$ cat config.mk
export PLATFORM = asap7
export DESIGN_NAME = seq_mult_unit
export DESIGN_NICKNAME = d
export VERILOG_FILES = /design/src/rtl/seq_mult_unit.sv
export SDC_FILE = /design/constraint.sdc
export NUM_CORES = 1
export LEC_CHECK = 0
export BUFFER_PORTS_ARGS = -buffer_cell BUFx2_ASAP7_75t_R
export CORE_MARGIN = 3
export CORE_UTILIZATION = 54
export CORNER = BC
export CTS_CLUSTER_SIZE = 25
export DETAILED_ROUTE_END_ITERATION = 10
export PLACE_DENSITY_LB_ADDON = 0.3
export SLEW_MARGIN = 40
export SYNTH_ARGS = -nofsm -noshare
export SYNTH_HDL_FRONTEND = slang
export SYNTH_SLANG_ARGS = --single-unit
$ cat constraint.sdc
# times in ps, capacitances in fF
create_clock -name clk -period 550 [get_ports clk]
set_clock_uncertainty 20 [all_clocks]
set_input_delay 110 -clock clk [delete_from_list [all_inputs] [get_ports clk]]
set_output_delay 110 -clock clk [all_outputs]
set_load 0.5 [all_outputs]
$ cat src/rtl/seq_mult_unit.sv
// Multi-cycle 32x32->64 shift-and-add multiplier using the external 32-bit ADDER, one add per cycle.
// Optional feature macro: MULT_SIGNED_EN adds is_signed, a sign-fix state and one cycle of latency.
module seq_mult_unit #(
  parameter int unsigned WIDTH = 32,
  parameter int unsigned ITER  = 32
) (
  input  logic               clk,
  input  logic               rst,
  input  logic               start,
  input  logic [WIDTH-1:0]   op_a,
  input  logic [WIDTH-1:0]   op_b,
`ifdef MULT_SIGNED_EN
  input  logic               is_signed,
`endif
  output logic [WIDTH-1:0]   add_a,
  output logic [WIDTH-1:0]   add_b,
  output logic               add_cin,
  input  logic [WIDTH-1:0]   add_sum,
  input  logic               add_cout,
  output logic               busy,
  output logic               done,
  output logic [2*WIDTH-1:0] product
);

  localparam int unsigned CW = $clog2(ITER);

  typedef enum logic [1:0] {
    IDLE = 2'd0,
    CALC = 2'd1,
    FIX  = 2'd2,
    DONE = 2'd3
  } state_t;

  state_t          state;
  logic [WIDTH-1:0] acc;
  logic [WIDTH-1:0] mq;
  logic [WIDTH-1:0] mcand;
  logic [CW-1:0]    cnt;

`ifdef MULT_SIGNED_EN
  localparam logic [WIDTH-1:0]   WONE = {{(WIDTH-1){1'b0}}, 1'b1};
  localparam logic [2*WIDTH-1:0] PONE = {{(2*WIDTH-1){1'b0}}, 1'b1};
  logic               neg;
  logic [WIDTH-1:0]   mag_a;
  logic [WIDTH-1:0]   mag_b;
  logic [2*WIDTH-1:0] prod_neg;

  // Magnitudes of signed operands; 0x80000000 maps onto itself, which is correct unsigned.
  assign mag_a    = (is_signed && op_a[WIDTH-1]) ? (~op_a + WONE) : op_a;
  assign mag_b    = (is_signed && op_b[WIDTH-1]) ? (~op_b + WONE) : op_b;
  assign prod_neg = ~{acc, mq} + PONE;
`endif

  // Adder operands come straight from the datapath registers.
  assign add_a   = acc;
  assign add_b   = mq[0] ? mcand : '0;
  assign add_cin = 1'b0;

  always_ff @(posedge clk or posedge rst) begin
    if (rst) begin
      state   <= IDLE;
      busy    <= 1'b0;
      done    <= 1'b0;
      product <= '0;
      acc     <= '0;
      mq      <= '0;
      mcand   <= '0;
      cnt     <= '0;
`ifdef MULT_SIGNED_EN
      neg     <= 1'b0;
`endif
    end else begin
      done <= 1'b0;
      case (state)
        IDLE: begin
          if (start) begin
`ifdef MULT_SIGNED_EN
            mcand <= mag_a;
            mq    <= mag_b;
            neg   <= is_signed & (op_a[WIDTH-1] ^ op_b[WIDTH-1]);
`else
            mcand <= op_a;
            mq    <= op_b;
`endif
            acc   <= '0;
            cnt   <= '0;
            busy  <= 1'b1;
            state <= CALC;
          end
        end
        CALC: begin
          // Carry-out becomes the new MSB so no bit of the partial sum is lost.
          acc <= {add_cout, add_sum[WIDTH-1:1]};
          mq  <= {add_sum[0], mq[WIDTH-1:1]};
          cnt <= cnt + CW'(1);
          if (cnt == CW'(ITER - 1)) begin
`ifdef MULT_SIGNED_EN
            state <= FIX;
`else
            state <= DONE;
`endif
          end
        end
`ifdef MULT_SIGNED_EN
        FIX: begin
          if (neg) begin
            {acc, mq} <= prod_neg;
          end
          state <= DONE;
        end
`endif
        DONE: begin
          product <= {acc, mq};
          done    <= 1'b1;
          busy    <= 1'b0;
          state   <= IDLE;
        end
        default: begin
          busy  <= 1'b0;
          state <= IDLE;
        end
      endcase
    end
  end

endmodule
; ---- Word-level counts from Yosys, hierarchy flattened
; Index checks and enable logic that the tools add are counted.
[classes]
n_addsub = 1
eq_ne = 5
muxes = 13
bitwise = 1
reduce_logical = 6
[ops]
columns = cell, count
row1 = case mux 32 bit (2 select lines), 2
row2 = two-way mux 32 bit, 3
row3 = case mux 5 bit (2 select lines), 1
row4 = AND reduction 2 bit, 4
row5 = "adder 5 x 1 -> 5 bit, second input constant", 1
row6 = "equality test 5 bit, second input constant", 1
row7 = two-way mux 5 bit, 1
row8 = two-way mux 2 bit, 2
row9 = "!= test 2 bit, second input constant", 2
row10 = case mux 2 bit (2 select lines), 1
row11 = "equality test 2 x 1 -> 1 bit, second input constant", 1
row12 = "equality test 2 bit, second input constant", 1
row13 = zero test 2 bit, 1
row14 = two-way mux 1 bit, 2
row15 = case mux 1 bit (2 select lines), 1
row16 = nonzero test 2 bit, 1
row17 = NOT 1 bit, 1
[word_totals]
ff_bits = 169
inputBits = 100
out_inout_bits = 131
elab_cells = 34

; ---- Depth between registers and ports, before layout
; Gate-level depths: netlist of run 1.
[logic_depth]
ltp_word = 3
depth_mapped = 7
mapped_depth_nobuf = 4

; ---- Worst setup path after synthesis of run 1
; Ideal clock, no wire load.
[synth_path]
kind = input port to flip-flop
start = input start
end = register mcand[0]
setup_ps = 14.6
arrival_ps = 197.0
slack_ps = 318.4
stages = 5
path_buffers = 1
path_cell_list = INVx1 OR3x2 BUFx3 NAND2x1 OA21x2
[synth_via]
elab_chain_len = 1
[synth_rtl]
columns = element, line_no
row1 = start: declaration, 9  ; input logic start,
row2 = AND reduction 2 bit (no line), n/a
row3 = end signal: assignment, 82  ; mcand <= op_a;
row4 = end: declaration, 37  ; logic [WIDTH-1:0] mcand;
; No other way between the ends.
; A chain may end at the register's enable or synchronous reset.

; ---- Worst setup path after layout of run 1
[layout_path]
start = register state[1]
end = register product[24]
[layout_via]
elab_chain_len = 1
[layout_rtl]
columns = element, line_no
row1 = start: declaration, 34  ; state_t state;
row2 = start signal: assignment, 61  ; state <= IDLE;
row3 = start signal: assignment, 88  ; state <= CALC;
row4 = start signal: assignment, 100  ; state <= DONE;
row5 = equality test 2 bit, 74  ; case (state)
row6 = end signal: assignment, 113  ; product <= {acc, mq};
row7 = end: declaration, 22  ; output logic [2*WIDTH-1:0] product
; No other way between the ends.

==> results by group, run 1 <==
Route
  • Post-route ant nets: 0
  • Post-Route WL: around 2800 um
  • Routed len/inst: ~2.3 um
  • Pre-antenna DRT Iters: 4
  • Vias per cell: 6.49
  • Initial drt markers: 282
  • Via count: 7,981
  • Drc violations: 0

GRT
  • GRT overflow: 0
  • Largest net degree at the start of global routing: 69
  • Vias in the first global route: ~7,200
  • Total GRT Usage: slightly below 8%
  • First-pass GRT wire length: approximately 4100 um

Hold path
  • Hold Crit Class: register to register
  • Worst hold start: busy

Floorplanning
  • IO Pins: roughly 230
  • Die W: approximately 20 um
  • Placeable Area: 202 um2
  • Starting Density: 55.8%
  • Die Area: ~420 um2
  • Chip height: 20.5 um
  • Rows: 52

CTS
  • CTS tree: done
  • Post-cts hold buffer count: 0
  • Skew-Pair Late Insertion Delay: roughly 64 ps
  • Clk root buf: BUFx4
  • Max clock buf depth: 2
  • Clock sink count: between 150 and 200
  • Clock transition at path regs: between 10 and 15 ps
  • Post-cts sizing count: 0
  • Cts bufs inserted: 17
  • Setup bufs post-CTS: 0
  • H-tree depth: 4

Finish
  • Syn-to-layout area delta: 25.7%
  • Fraction of layout cells with a size suffix above 1: between 30% and 40%
  • Fin util: between 70% and 80%
  • Ant diodes: 0
  • Sequential cell area: around 64 um2
  • Area of the multi-input gates: roughly 37 um2
  • Layout Nets: 1,212
  • Fillers: around 1,100
  • Final Cell Area: 142 um2

Synthesis
  • Post-synthesis adder-cell area fraction: 0%
  • Most common cell in the netlist: DFFASRHQNx1
  • Xor and xnor area share after synthesis: less than 1%
  • Largest family of logic cells by synthesized area: compound AO/OA/AOI/OAI gates
  • Seq/Total Area, Yosys: about 57%
  • Share of the synthesized area in the top cell type: a little under three fifths
  • Post-Syn Instances: 740
  • Ys Warns: 1
  • Flops & latches, synth: between 150 and 200
  • Top cells by area, synth: DFFASRHQNx1 (57%), OA21x2 (8.9%), NAND2x1 (7.5%)
  • Async S/R FF share, synth: between 90% and 100%
  • Avg Cell Area, Syn: ~0.15 um2
  • Compound-Gate Fraction of Synth Area: 19.4%
  • Count of cell types in the netlist: 26
  • Most used DFF post-synth: DFFASRHQNx1
  • Synth cell count leaders: DFFASRHQNx1 (169), INVx1 (137), OA21x2 (99)
  • Yosys top cell by area: DFFASRHQNx1
  • Synth Cell Area: 113 um2
  • Simple-Gate Fraction of Synth Area: about an eighth

Timing
  • Slew margin rel.: around half
  • RSZ-0062 raised after global routing: false
  • Fin crit share: ~64%
  • Setup Viol. Count Final: 0
  • Tightest Pin Transition: about 160 ps
  • Post-layout min period: 353 ps
  • Max-slew violation count: 0
  • FMAX: 2840 MHz
  • Final setup margin: roughly 200 ps
  • Setup total negative slack: 0 ps
  • Final Hold Viols: 0

Placed design
  • Dpl hpwl: about 2100 um
  • Gp weighted congestion: ~0.54
  • Placed Instance Area: roughly 140 um2
  • Setup Slack @ Placement: around 180 ps
  • Buffers on Ports: around 230

Setup path
  • Crit. End Element: register
  • Crit start category: register
  • Worst R2R Start: state[1]
  • CP required: just under 600 ps
  • Crit-path max FO: 50
  • Critical path launch point: state[1]
  • Setup Crit Path Kind: register to register
  • Crit path arrival time: roughly 380 ps

Power
  • Leakage: 64.8 nW
  • Pwr dens: just under 10,000 mW/mm2
  • Pwr Total: 1.39 mW
  • Worst VDD drop: ~4600 uV

Status
  • Outcome: complete, no violations

Flow run
  • Max cap viols: 0
-- layout by cell type, fill, tap and decap left out, types with 2 or more instances in the layout --
cell type	n
NAND2x1	97
BUFx3	7
DFFASRHQNx1	169
TIEHIx1	169
BUFx16f	3
INVx4	3
OR4x1	2
BUFx10	16
OR3x1	2
AND3x1	32
INVx5	7
CKINVDCx6p67	2
INVx2	2
INVx3	2
AO21x1	34
NOR2x1	34
AO32x1	33
OA21x2	99
INVx1	136
AOI22x1	31
BUFx2	230
AND2x2	2
-- worst paths after layout --
check | end | slack, ps | cells after the start
max in group asynchronous | add_a[23] | 405 | 3
worst min-delay path | busy | 19 | 1
worst max register to register | product[24] | 197 | 4
worst max-delay path | product[24] | 197 | 4
min in group asynchronous | mq[8] | 38 | 2
worst min register to register | busy | 19 | 1
-- kinds of logic (layout without fill, tap and decap cells) --
logic type | count (synthesis) | after routing
xor gates and xnor gates | 1 | 1
and+or+nand+nor | 172 | 172
DFF | 169 | 169
AOI/OAI and AO/OA | 201 | 201
buffers and inverters | 195 | 412
other | 2 | 170
-- power breakdown --
| group | internal, mW | switching [mW] | leakage, nW |
|---|---|---|---|
| Sequential | 0.526 | 0.0725 | 20.3 |
| Combinational | 0.216 | 0.172 | 40.0 |
| Clock | 0.204 | 0.196 | 4.53 |
| Total | 0.946 | 0.441 | 64.8 |
-- flip-flops by register name (all words and copies together), names as in the netlist --
register / flops
mq: 32
add_a: 32
product: 64
done: 1
busy: 1
cnt: 5
state: 2
mcand: 32
-- critical path, stage by stage (launching register included) --
cell and delay [ps]:
DFFASRHQNx1 104, NOR2x2 84, BUFx3 62, NAND2x1 24, OA21x2 19
-- metal layers --
layer / GRT usage (%) / wire length (um) / part of all wire [%] / vias up
M7: 0 / 0 / 0 / -
M6: 0 / 0 / 0 / 0
M5: 4.36 / 263 / 9.5 / 0
M4: 5.83 / 478 / 17 / 151
M3: 13.6 / 1170 / 42 / 593
M2: 15.1 / 857 / 31 / 4290
M1: - / - / - / 2947
-- area by class of cell --
class / instances / share of cell area, %
Multi-Input combinational cell: 374 / 26.2
Clock buffer: 19 / 2.59
Tie cell: 170 / 5.24
Clock inverter: 13 / 1.23
Inverter: 139 / 4.32
Tap cell: 104 / 2.14
Timing Repair Buffer: 241 / 13.2
Sequential cell: 169 / 45.1
-- through the flow --
| stage | hold slack (ps) | instances |
|---|---|---|
| finish | 18.8 | 1229 |
| CTS | 19.1 | 1227 |
| global placement | 18.2 | 1193 |
| detailed placement | 18.9 | 1195 |
| global route | 21.0 | 1229 |
| floorplan | 16.8 | 908 |
Note: power is estimated with default switching activity, not from simulation.
==> run 2: changes to the inputs <==
- clock period: 550 -> 370 ps (I/O delays scaled with it)
==> run 2 against run 1 <==
Against the previous run: via count grew 0.79%; first-iteration DRC count shrank 31%; flip-flop and latch count is the same; global-route usage grew 0.14 points; sequential share of layout area grew 0.070 points; count of clock-buffer cells in the layout grew 3.
==> results by group, run 2 (same netlist as run 1, synthesis figures left out) <==
CTS
  • Cts bufs inserted: 17 (unchanged)
  • Skew-Pair Late Insertion Delay: 63 ps (about the same)
  • H-tree depth: 4 (unchanged)
  • Setup bufs post-CTS: 0 (unchanged)
  • Clk root buf: BUFx4
  • Clock transition at path regs: 16 ps (about the same)
  • Max clock buf depth: 2 (unchanged)
  • Clock sink count: 169 (unchanged)
  • CTS tree: done

GRT
  • First-pass GRT wire length: 4140 um (+1.2%)
  • Total GRT Usage: 7.95% (+0.14 points)
  • Largest net degree at the start of global routing: 68 (-1.4%)
  • Vias in the first global route: 7,218 (+0.63%)
  • GRT overflow: 0 (unchanged)

Placed design
  • Placed Instance Area: 136 um2 (+0.24%)
  • Placed Instances: 1,199 (+0.33%)
  • Buffers on Ports: 229 (unchanged)
  • Gp weighted congestion: 0.554 (+2.3%)
  • Dpl hpwl: 2150 um (+1.5%)

Timing
  • Max-slew violation count: 0 (unchanged)
  • Fin crit share: approximately 83%
  • Setup Viol. Count Final: 0 (unchanged)
  • Tightest Pin Transition: 155 ps (-1.36 ps)
  • Post-layout min period: around 300 ps
  • Setup total negative slack: 0 ps (unchanged)
  • Final Hold Viols: 0 (unchanged)
  • FMAX: around 3200 MHz
  • Slew margin rel.: 51.7% (+0.43 points)
  • RSZ-0062 raised after global routing: false

Setup path
  • Crit start category: register
  • Worst path top cell family by delay: flip-flops
  • Crit path arrival time: 214 ps (-167 ps)
  • CP required: 276 ps (-302 ps)
  • Setup Crit Path Kind: register to output pin
  • Crit-path max FO: 12 (-76%)
  • Buf/Inv on CP: 2 (+1)
  • Critical path's largest stage delay: 77 ps (-27 ps)
  • Crit. End Element: output pin
  • Critical-path cell list: BUFx3 -> NOR2x1 -> BUFx2
  • Crit-path slowest cell: DFFASRHQNx1

Floorplanning
  • Placeable Area: 202 um2 (unchanged)
  • Starting Density: 55.8% (unchanged)
  • IO Pins: 231 (unchanged)
  • Rows: 52 (unchanged)
  • Die W: 20.5 um (unchanged)
  • Die Area: 419 um2 (unchanged)
  • Chip height: 20.5 um (unchanged)

Finish
  • Area of the multi-input gates: 37.2 um2 (about the same)
  • Most frequent cells in the layout: BUFx2 (231), DFFASRHQNx1 (169), TIEHIx1 (169)
  • Final Cell Area: 142 um2 (-0.15%)
  • Most common cell after layout, fill and taps aside: BUFx2
  • Ant diodes: 0 (unchanged)
  • Fillers: 1,153 (+6.4%)
  • Syn-to-layout area delta: 25.5%
  • Sequential cell area: 64.1 um2 (unchanged)
  • Layout Nets: 1,215 (+0.25%)
  • Reg with most FFs: product
  • Finished Layout Cells: 1,232 (+0.24%)
  • Max reg flops: 64 (unchanged)
  • Fraction of layout cells with a size suffix above 1: 34.2% (+0.18 points)

Power
  • Leakage: 64.4 nW (-0.72%)
  • Pwr Total: 2.07 mW (+49%)
  • Worst VDD drop: 4600 uV (+0.66%)
  • Pwr dens: 14,600 mW/mm2 (+50%)

Route
  • Vias per cell: 6.53 (+0.54%)
  • Post-route ant nets: 0 (unchanged)
  • Drc violations: 0 (unchanged)
  • Via count: 8,044 (+0.79%)
  • Initial drt markers: 195 (-31%)
  • Pre-antenna DRT Iters: 4 (unchanged)
  • Post-Route WL: 2820 um (+1.8%)
  • Routed len/inst: 2.29 um (+1.6%)

Flow run
  • Max cap viols: 0 (unchanged)

Hold path
  • Hold Crit Class: input port to register

Status
  • Outcome: complete, no violations
-- run 2: changes by cell type in the layout (fill, tap and decap cells not counted), sizes merged --
cell / delta
INV: -2
CKINVDC: -1
BUF: +6
-- run 2: metrics by stage --
step	hold WS, ps	util (%)	worst slack [ps]
6_report	3.34	70.1	61.8
5_1_grt	0.133	70.1	53.4
4_1_cts	2.54	70.0	61.1
3_5_place_dp	19.3	67.4	109
3_3_place_gp	18.5	67.4	111
2_1_floorplan	16.8	-	122
-- run 2: worst register-to-register path, stage delays in order, from the launching register on --
cell and delay [ps]:
DFFASRHQNx1 49, BUFx6f 35, NOR2x2 66, BUFx6f 28
NAND2x1 53, OA21x2 18
-- run 2: routing by layer --
layer / global-route usage (%) / routed length (um) / vias to the layer above
M6: 0 / 0 / 0
M4: 5.55 / 470 / 154
M7: 0 / 0 / -
M1: - / - / 2953
M2: 15.6 / 877 / 4329
M5: 4.75 / 271 / 0
M3: 13.8 / 1200 / 608
-- run 2: timing repair --
item | in CTS | in global routing
hold endpoints to repair | 0 | 1
gates resized for setup | 0 | 0
hold buffers | 0 | 1
endpoints found under the setup margin | 0 | 0
-- run 2: worst paths after layout --
check	endpoint	cells past startpoint	slack [ps]	start
setup / recovery	add_b[13]	3	62	mq[0]
hold / removal	mcand[31]	2	3	op_a[31]
setup reg to reg	product[45]	5	86	state[1]
hold reg to reg	state[1]	1	16	cnt[4]
max in group asynchronous	mcand[10]	3	221	rst
min in group asynchronous	product[55]	2	21	rst
-- run 2: cell type report --
type                    instances  area share, %
clock inverters                10          0.843
repair buffers                244           13.1
inverters                     139           4.33
clock buffers                  22           2.96
well taps                     104           2.14
flip-flops and latches        169           45.2
multi-input cells             374           26.2
tie cells                     170           5.24
-- run 2: power by group --
part,total [mW],switching [mW],internal (mW)
Clock,0.610,0.278,0.332
Combinational,0.565,0.251,0.314
Sequential,0.896,0.114,0.782
Total,2.07,0.643,1.43
==> run 3: changes to the inputs <==
- CORE_UTILIZATION: 54 -> 49
- clock period: 370 -> 273 ps (I/O delays scaled with it)
==> run 3 against run 2 <==
Against the previous run: clock power rose by 33%; non-clock buffer count rose by 137; setup slack got worse by 54 ps; via count rose by 7.6%; register-to-register slack got worse by 42 ps; combinational power rose by 45%; global-route usage fell by 0.15 points; worst hold slack got worse by 2.0 ps; sequential power rose by 35%; utilization fell by 2.1 points; cell count rose by 12%; flip-flop and latch count did not move.
==> results by group, run 3 (same netlist as run 1, synthesis figures left out) <==
CTS
  • Post-cts sizing count: 0 (unchanged)
  • CTS tree: done
  • Cts bufs inserted: 17 (unchanged)
  • Skew-Pair Late Insertion Delay: 64 ps (about the same)
  • Clk root buf: BUFx4
  • H-tree depth: 4 (unchanged)
  • Clock transition at path regs: 13 ps (-2 ps)
  • Max clock buf depth: 2 (unchanged)
  • Clock sink count: 169 (unchanged)

Setup path
  • Crit path arrival time: 191 ps (-23 ps)
  • CP required: 198 ps (-78 ps)
  • Crit. End Element: output pin
  • Setup Crit Path Kind: register to output pin
  • Crit-path max FO: 27 (+15)
  • Crit start category: register

Floorplanning
  • Die Area: 449 um2 (+7.2%)
  • Placeable Area: 225 um2 (+11%)
  • IO Pins: 231 (unchanged)
  • Starting Density: 50.3% (-5.5 points)
  • Die W: 21.2 um (+3.5%)
  • Rows: 55 (+5.8%)
  • Chip height: 21.2 um (+3.5%)

Route
  • M4 wire length: 439 um (-6.6%)
  • M2 wire length: 933 um (+6.4%)
  • Top layer in use: M5
  • Post-Route WL: 2950 um (+4.8%)
  • Post-route ant nets: 0 (unchanged)
  • M3 WL post-DR: 1320 um (+11%)
  • Vias per cell: 6.30 (-3.5%)
  • Drc violations: 0 (unchanged)
  • Pre-antenna DRT Iters: 4 (unchanged)
  • Initial drt markers: 300 (+54%)
  • Routed len/inst: 2.15 um (-6.1%)
  • Via count: 8,659 (+7.6%)

Timing
  • RSZ-0062 raised after global routing: true
  • Max-slew violation count: 0 (unchanged)
  • Final setup margin: 7.53 ps (-54.3 ps)
  • Setup Viol. Count Final: 0 (unchanged)
  • Final Hold Viols: 0 (unchanged)
  • Post-layout min period: ~270 ps
  • Tightest Pin Transition: 110 ps (-44.4 ps)
  • Fin crit share: a little over nine tenths
  • FMAX: approximately 3800 MHz
  • Slew margin rel.: 65.6% (+14 points)

Finish
  • Finished Layout Cells: 1,375 (+12%)
  • Reg with most FFs: product
  • Ant diodes: 0 (unchanged)
  • Layout Nets: 1,352 (+11%)
  • Syn-to-layout area delta: 35.0%
  • Max reg flops: 64 (unchanged)
  • Fin util: 68.0% (-2.1 points)
  • Most common cell after layout, fill and taps aside: BUFx2
  • Most frequent cells in the layout: BUFx2 (361), DFFASRHQNx1 (169), TIEHIx1 (169)
  • Fraction of layout cells with a size suffix above 1: 41.3% (+7.1 points)

Placed design
  • Buffers on Ports: 229 (unchanged)
  • Placed Instances: 1,212 (+1.1%)
  • Gp weighted congestion: 0.540 (-2.5%)
  • Setup Slack @ Placement: 59.5 ps (-49.6 ps)
  • Dpl hpwl: 2170 um (+1.2%)

Power
  • Pwr dens: 18,600 mW/mm2 (+27%)
  • Leakage: 70.6 nW (+9.7%)
  • Worst VDD drop: 5660 uV (+23%)

GRT
  • Vias in the first global route: 7,982 (+11%)
  • Total GRT Usage: 7.79% (-0.15 points)
  • Largest net degree at the start of global routing: 67 (-1.5%)
  • GRT overflow: 0 (unchanged)
  • First-pass GRT wire length: 4460 um (+7.8%)

Flow run
  • Max cap viols: 0 (unchanged)

Status
  • Outcome: complete, no violations

Hold path
  • Hold Crit Class: input port to asynchronous set/reset pin
run 3: per-layer routing:
metal / vias up / global-route usage (%)
M5: 0 / 4.47
M1: 3227 / -
M2: 4626 / 15.1
M6: 0 / 0
M4: 159 / 4.72
M3: 647 / 14.3
M7: - / 0
run 3: worst max-delay path: stages (launching register included):
cell	delay (ps)
DFFASRHQNx1	58
BUFx6f	31
NOR2x1	12
BUFx2	15
run 3: area by class of cell:
type,instances,area (um2)
tie,170,7.44
fill,1149,71.9
multi-input combinational,374,37.2
sequential,169,64.1
tap,110,3.21
clock inverter,12,2.14
timing repair buffer,381,28.7
inverter,139,6.14
clock buffer,20,3.75
run 3: worst paths after layout:
check | startpoint | to | depth (start not counted) | slack (ps)
max | mq[0] | add_b[12] | 3 | 8
max in group asynchronous | rst | mcand[2] | 4 | 153
min | rst | product[55] | 3 | 1
max reg2reg | state[0] | add_a[21] | 4 | 45
min in group clk | op_a[5] | mcand[5] | 4 | 8
min reg2reg | cnt[4] | state[1] | 1 | 17
run 3: power breakdown:
| group | switching, mW | internal (mW) |
|---|---|---|
| clock network | 0.397 | 0.417 |
| registers | 0.146 | 1.06 |
| logic | 0.361 | 0.461 |
| total | 0.905 | 1.94 |
run 3: repair_timing:
| action | in CTS | in global routing |
|---|---|---|
| endpoints found under the hold margin | 102 | 7 |
| hold buffers | 123 | 7 |
| setup buffers | 0 | 1 |
| setup endpoints to repair | 0 | 16 |
run 3: through the flow:
stage               area (um2)  power (mW)  TNS [ps]  hold WS (ps)
floorplan                  120        1.76         0          16.8
global placement           137        2.00         0          19.1
detailed placement         137        2.01         0          18.4
CTS                        152        2.86         0        0.0254
global route               153        2.94     -7.68          2.59
finish                     153        2.84         0          1.35
